<file path="src/rtl/parity_pkg.sv">
// Shared definitions for the serial parity transmitter and its receiving checker.
// Both ends take the parity-sense constants from here so they always agree.
package parity_pkg;

    typedef enum logic [1:0] {
        IDLE   = 2'd0,
        START  = 2'd1,
        DATA   = 2'd2,
        PARITY = 2'd3
    } state_t;

    localparam logic PARITY_EVEN  = 1'b0;
    localparam logic PARITY_ODD_C = 1'b1;

endpackage

</file>
<file path="src/rtl/parity_tx.sv">
// Purpose: serialise a DATA_W word LSB first, then one parity bit (optional start bit: PARITY_TX_START_BIT_EN).
// Latency: first frame bit on tx_bit the cycle after accept; frame is DATA_W+1 cycles (DATA_W+2 with start bit).
// Backpressure: ready_out low while a frame's start/data bits are on the line; a new word may be taken during the parity cycle.
module parity_tx
    import parity_pkg::*;
#(
    parameter int DATA_W     = 8,
    parameter int PARITY_ODD = 0
) (
    input  logic              clk,
    input  logic              rst_n,
    input  logic [DATA_W-1:0] data_in,
    input  logic              valid_in,
    output logic              ready_out,
    output logic              tx_bit,
    output logic              tx_valid,
    output logic              tx_last
);

    localparam int               CNT_W    = $clog2(DATA_W + 1);
    localparam logic [CNT_W-1:0] CNT_LAST = CNT_W'(DATA_W);
    localparam logic             SENSE    = (PARITY_ODD != 0) ? PARITY_ODD_C : PARITY_EVEN;

    state_t             state;
    logic [DATA_W-1:0]  shreg;
    logic [CNT_W-1:0]   cnt;
    logic               acc;

    assign ready_out = (state == IDLE) || (state == PARITY);

    always_ff @(posedge clk) begin
        if (!rst_n) begin
            state    <= IDLE;
            shreg    <= '0;
            cnt      <= '0;
            acc      <= 1'b0;
            tx_bit   <= 1'b0;
            tx_valid <= 1'b0;
            tx_last  <= 1'b0;
        end else begin
            case (state)
                IDLE, PARITY: begin
                    tx_last <= 1'b0;
                    if (valid_in) begin
                        tx_valid <= 1'b1;
`ifdef PARITY_TX_START_BIT_EN
                        // The start bit is 0, so leaving it out of acc keeps receiver parity intact.
                        state    <= START;
                        tx_bit   <= 1'b0;
                        shreg    <= data_in;
                        cnt      <= '0;
                        acc      <= 1'b0;
`else
                        state    <= DATA;
                        tx_bit   <= data_in[0];
                        shreg    <= data_in >> 1;
                        cnt      <= CNT_W'(1);
                        acc      <= data_in[0];
`endif
                    end else begin
                        state    <= IDLE;
                        tx_valid <= 1'b0;
                    end
                end
`ifdef PARITY_TX_START_BIT_EN
                START: begin
                    state  <= DATA;
                    tx_bit <= shreg[0];
                    acc    <= shreg[0];
                    shreg  <= shreg >> 1;
                    cnt    <= CNT_W'(1);
                end
`endif
                DATA: begin
                    if (cnt == CNT_LAST) begin
                        state   <= PARITY;
                        tx_bit  <= acc ^ SENSE;
                        tx_last <= 1'b1;
                    end else begin
                        tx_bit <= shreg[0];
                        acc    <= acc ^ shreg[0];
                        shreg  <= shreg >> 1;
                        cnt    <= cnt + 1'b1;
                    end
                end
                default: begin
                    state    <= IDLE;
                    tx_valid <= 1'b0;
                    tx_last  <= 1'b0;
                end
            endcase
        end
    end

endmodule

</file>
<file path="config.mk">
export PLATFORM = asap7
export DESIGN_NAME = parity_tx
export DESIGN_NICKNAME = d
export VERILOG_FILES = /design/src/rtl/parity_pkg.sv /design/src/rtl/parity_tx.sv
export SDC_FILE = /design/constraint.sdc
export NUM_CORES = 1
export LEC_CHECK = 0
export BUFFER_PORTS_ARGS = -buffer_cell BUFx2_ASAP7_75t_R
export CORE_UTILIZATION = 57
export CORNER = TC
export CTS_BUF_LIST = BUFx4_ASAP7_75t_R BUFx8_ASAP7_75t_R
export DETAILED_ROUTE_END_ITERATION = 8
export HOLD_SLACK_MARGIN = 6.0
export MAX_ROUTING_LAYER = M5
export PLACE_DENSITY = 0.82
export SLEW_MARGIN = 20
export SYNTH_ARGS = -nofsm -noshare
export SYNTH_HDL_FRONTEND = slang
export SYNTH_SLANG_ARGS = --single-unit
</file>
<file path="constraint.sdc">
# times in ps, capacitances in fF
create_clock -name clk -period 260 [get_ports clk]
set_clock_uncertainty 5 [all_clocks]
set_input_delay 52 -clock clk [delete_from_list [all_inputs] [get_ports clk]]
set_output_delay 52 -clock clk [all_outputs]
set_load 10 [all_outputs]
</file>
==> Yosys cells after proc, flatten, opt, wreduce, memory -nomap -nowiden <==
Cells that the tools add are included.
{ "totals": {"regBits": 18, "in_bits": 11, "out_inout_bits": 4} }
{ "classes": {"add_sub_neg": 1, "eq_ne": 6, "n_mux": 16, "bitwise": 1, "n_reduce_logical": 7} }
{ "ops": {"columns": ["operator", "count"], "rows": [
  ["$mux W8", 2],
  ["$pmux W8 S2", 1],
  ["$mux W4", 2],
  ["$pmux W4 S2", 1],
  ["$ne A2 B2 Y1 const B", 3],
  ["$pmux W1 S2", 3],
  ["$add A4 B1 Y4 const B", 1],
  ["$eq A2 B2 Y1 const B", 2],
  ["$eq A4 B4 Y1 const B", 1],
  ["$mux W1", 4],
  ["$mux W2", 2],
  ["$pmux W2 S2", 1],
  ["$reduce_and A2 Y1", 2],
  ["$reduce_and A3 Y1", 1],
  ["$logic_not A2 Y1", 1],
  ["$reduce_bool A2 Y1", 1],
  ["$reduce_or A2 Y1", 1],
  ["$logic_or A1 B1 Y1", 1],
  ["$xor A1 B1 Y1", 1]
]} }

==> Logic depth before layout (Yosys ltp) <==
{ "logic_depth": {"word_depth": 4, "depth_mapped": 7, "ltp_nobuf": 5} }

==> Least setup slack after synthesis <==
OpenSTA, ideal clock, no wires.
{ "synth_timing": {"kind": "reg2reg", "startpoint": "register state[0]", "endpoint": "register cnt[0]", "t_arrival_ps": 255.6, "t_required_ps": 248.2, "path_slack_ps": -7.4, "stages_incl_launch_ff": 8, "path_buffers": 2, "period_less_slack_ps": 267.4, "cell_sequence": "DFFHQNx1 -> XNOR2x2 -> NAND2x2 -> OA21x2 -> BUFx6f -> BUFx6f -> NAND2x1 -> OA211x2"} }
{ "synth_via": {"elab_chain_cells": 4} }
{ "synth_lines": {"columns": ["item", "line", "rtl"], "rows": [
  ["start, declared", "parity_tx.sv:24", "state_t state;"],
  ["start signal, assigned", "parity_tx.sv:33", "state <= IDLE;"],
  ["start signal, assigned", "parity_tx.sv:54", "state <= DATA;"],
  ["start signal, assigned", "parity_tx.sv:61", "state <= IDLE;"],
  ["$eq A2 B2 Y1 / $logic_not A2 Y1 (equally long branches)", "parity_tx.sv:41", "case (state)"],
  ["$reduce_or A2 Y1", "parity_tx.sv:41", null],
  ["$ne A2 B2 Y1 (no source line) / $reduce_bool A2 Y1 (equally long branches)", null, null],
  ["$reduce_and A3 Y1 (no source line)", null, null],
  ["end signal, assigned", "parity_tx.sv:83", "cnt <= cnt + 1'b1;"],
  ["end, declared", "parity_tx.sv:26", "logic [CNT_W-1:0] cnt;"]
]} }
Several ways; a longest one is shown, not always the timed one.
A chain may end at the register's enable or synchronous reset.

==> Final worst setup path <==
{ "layout_timing": {"startpoint": "register state[1]", "endpoint": "output ready_out"} }
{ "layout_via": {"elab_chain_cells": 2} }
{ "layout_lines": {"columns": ["item", "line", "rtl"], "rows": [
  ["$eq A2 B2 Y1 / $logic_not A2 Y1 (equally long branches)", "parity_tx.sv:29", "assign ready_out = (state == IDLE) || (state == PARITY);"],
  ["$logic_or A1 B1 Y1 (*)", "parity_tx.sv:29", null],
  ["end, declared", "parity_tx.sv:14", "output logic ready_out,"]
]} }
Every way passes the cells marked *; elsewhere a longest branch is shown, timed or not.

==> results.tsv <==
metric	value	unit
min_from	valid_in	
ios	15	
yosys_register_bits	17	
yosysSeqAreaShare	42.2	%
start_util	60.7	%
max_freq	4050	MHz
tritoncts	done	
cts.sinks	17	
grt.total_usage	8.11	%
grt_pass1_wl	333	um
grt_overflow	0	
worstPathRequired	203	ps
critPathKind	reg2out	
die-area	42.8	um^2
p_comb_share	22.9	%
powerDensity	12800	mW/mm^2
grt_max_degree	18	
fin_worst_hold_slack	27.9	ps
num_antenna_cells	0	
finalSetupViolCount	0	
hold_depth	3	
power	183	uW
clkLatencyLatePin	51	ps
hold_buffers	0	
fin_nets	122	
hold_end	cnt[2]$_SDFFE_PN0P_	
crit_path_end_kind	primary output	
start_kind	flop	
coreArea	19.4	um^2
slowest_stage	DFFHQNx1	
viasPerCell	5.75	
ys_warn_count	1	
p_int	133	uW
power_switching	50.1	uW
io_buffers	14	
root_buffer	BUFx4	
dieWidth	6.54	um
arrival	190	ps
hold_viol	0	
startpoint	state[1]$_SDFFE_PN0P_	
postSynth.asyncResetShare	0	%
ff2ff_path_depth	6	
hpwl	153	um
wire_per_inst	1.36	um
path_cells	XNOR2x2 -> BUFx3	
netlist_instances	90	
path_clk_slew	20	ps
drcViolationCount	0	
ir_drop	4.72	mV
dr.pass1.iters	2	
finalWirelength	193	um
r2r-end	shreg[0]$_SDFFE_PN0P_	
synth_area	11.8	um^2
swShare	27.3	%
cts_buffers	3	
drv_slew	0	
fp-row-count	16	
period_share	95.1	%
path_max_fanout	5	
syn_area_per_cell	0.131	um^2
layout_min_cycle_time	247	ps
hp-class	in2reg	
r2r_slack	21	ps
num_vias	817	
area_growth	21.5	%
htree_levels	1	
relSlewSlack	84.1	%
fillers	110	
drive_above_1_share	41.8	%
ys.flop_type	DFFHQNx1	
outcome	complete, no violations	
rsz0062_at_grt	no	
place_congestion	0.516	
drtAntennaViolNets	0	
power_frac_clock	28.4	%
synth_cell_type_count	20	
leakage	0.0119	uW
worstReg2RegStart	state[1]$_SDFFE_PN0P_	
drt_iter0_drc	25	
clockBufferDepth	2	
max_cap_viol_count	0	
tns	0	ps
seqPwrFrac	48.7	%
max_stage_delay	58	ps
synth_nets	101	
max_slew.worst_pin.slew	51.0	ps
die_h	6.54	um
grt_pass1_vias	808	
[worst max-delay path by stage]
stage                                  to  slack, ps  cells after the start
floorplan             cnt[0]$_SDFFE_PN0P_         -5                      7
global placement    shreg[0]$_SDFFE_PN0P_         19                      6
detailed placement  shreg[0]$_SDFFE_PN0P_         15                      6
CTS                             ready_out          2                      2
global route                    ready_out          8                      2
finish                          ready_out         13                      2
[Yosys cell counts (all sizes together), types with 2 or more instances]
master / count / share of area [%]
XNOR2: 2 / 2.7
NAND2: 10 / 7.9
AND2: 5 / 3.7
AND4: 4 / 3.5
AND3: 3 / 2.2
OR3: 2 / 1.5
DFFHQN: 17 / 42
OA21: 4 / 3.5
OA211: 8 / 7.9
INV: 10 / 3.7
BUF: 4 / 3.7
AO21: 10 / 7.4
NOR2: 6 / 4.5
[metal layers]
metal | wire [um] | track usage (%) | vias up
M3 | 96 | 12.6 | 39
M5 | 10 | 3.59 | 0
M4 | 11 | 2.30 | 14
M6 | 0 | - | 0
M2 | 74 | 12.0 | 419
M7 | 0 | - | -
M1 | - | - | 345
[sequential cells by signal (all words and copies together), names as in the netlist]
| register | flops |
|---|---|
| tx_bit | 1 |
| state | 2 |
| tx_last | 1 |
| acc | 1 |
| shreg | 7 |
| cnt | 4 |
| tx_valid | 1 |
[worst max-delay path, delay by kind of cell, from the launching register on]
family,cells,cell delay [ps]
flops,1,58
buf+inv,1,33
xor+xnor,1,47
[layout by cell type, fill, tap and decap left out]
master    synthesis  final
OR2x2             1      1
NAND2x1           9      9
AO32x1            1      1
XOR2x2            1      1
BUFx6f            2      1
INVx1            10     10
AND3x1            3      3
OA21x2            4      4
DFFHQNx1         17     17
XNOR2x2           2      2
BUFx4             0      4
OA211x2           8      8
AO21x1           10     10
AND2x2            5      5
AND4x1            4      4
NOR2x1            6      6
BUFx2             2     13
NAND2x2           1      1
OR3x1             2      2
OR4x1             1      1
BUFx3             0      6
AOI211x1          1      1
[repair_timing]
item,CTS,global route
setup buffers,0,1
setup endpoints to repair,1,1
resized for setup,1,0
pin swaps,0,0
[cells by family (layout without fill, tap and decap cells)]
family | Yosys count | count (layout) | synth area share (%)
AND/OR/NAND/NOR | 32 | 32 | 24.9
AO/OA/AOI/OAI | 24 | 24 | 21.3
flip-flops | 17 | 17 | 42.2
buffers and inverters | 14 | 34 | 7.44
XOR/XNOR | 3 | 3 | 4.09
[power by group through the flow]
stage                     combinational [uW]  sequential, uW  clock [uW]
after CTS                               42.1            89.2        52.2
after global routing                    43.7            89.5        54.6
final                                   42.0            89.1        52.1
after floorplan                         35.6            92.3           0
after detailed placement                41.9            92.2           0
after global placement                  41.2            92.1           0
[final cells by class]
class                      instances  area (um^2)  share of cell area (%)
clock buffer                       4        0.408                    2.86
tap                               32        0.933                    6.54
inverter                          10        0.437                    3.06
multi-input combinational         59         5.92                    41.5
sequential                        17         4.96                    34.7
timing repair buffer              20         1.62                    11.3
[through the flow]
stage               instance area, um^2  utilization (%)  setup WS, ps  cells
floorplan                          11.9                -         -4.60     90
global placement                   13.8             71.1          19.3    137
detailed placement                 13.8             71.1          15.2    137
CTS                                14.2             73.3          2.10    141
global route                       14.3             73.7          8.24    142
finish                             14.3             73.7          12.8    142
No activity file was read; power rests on OpenSTA's default activity.
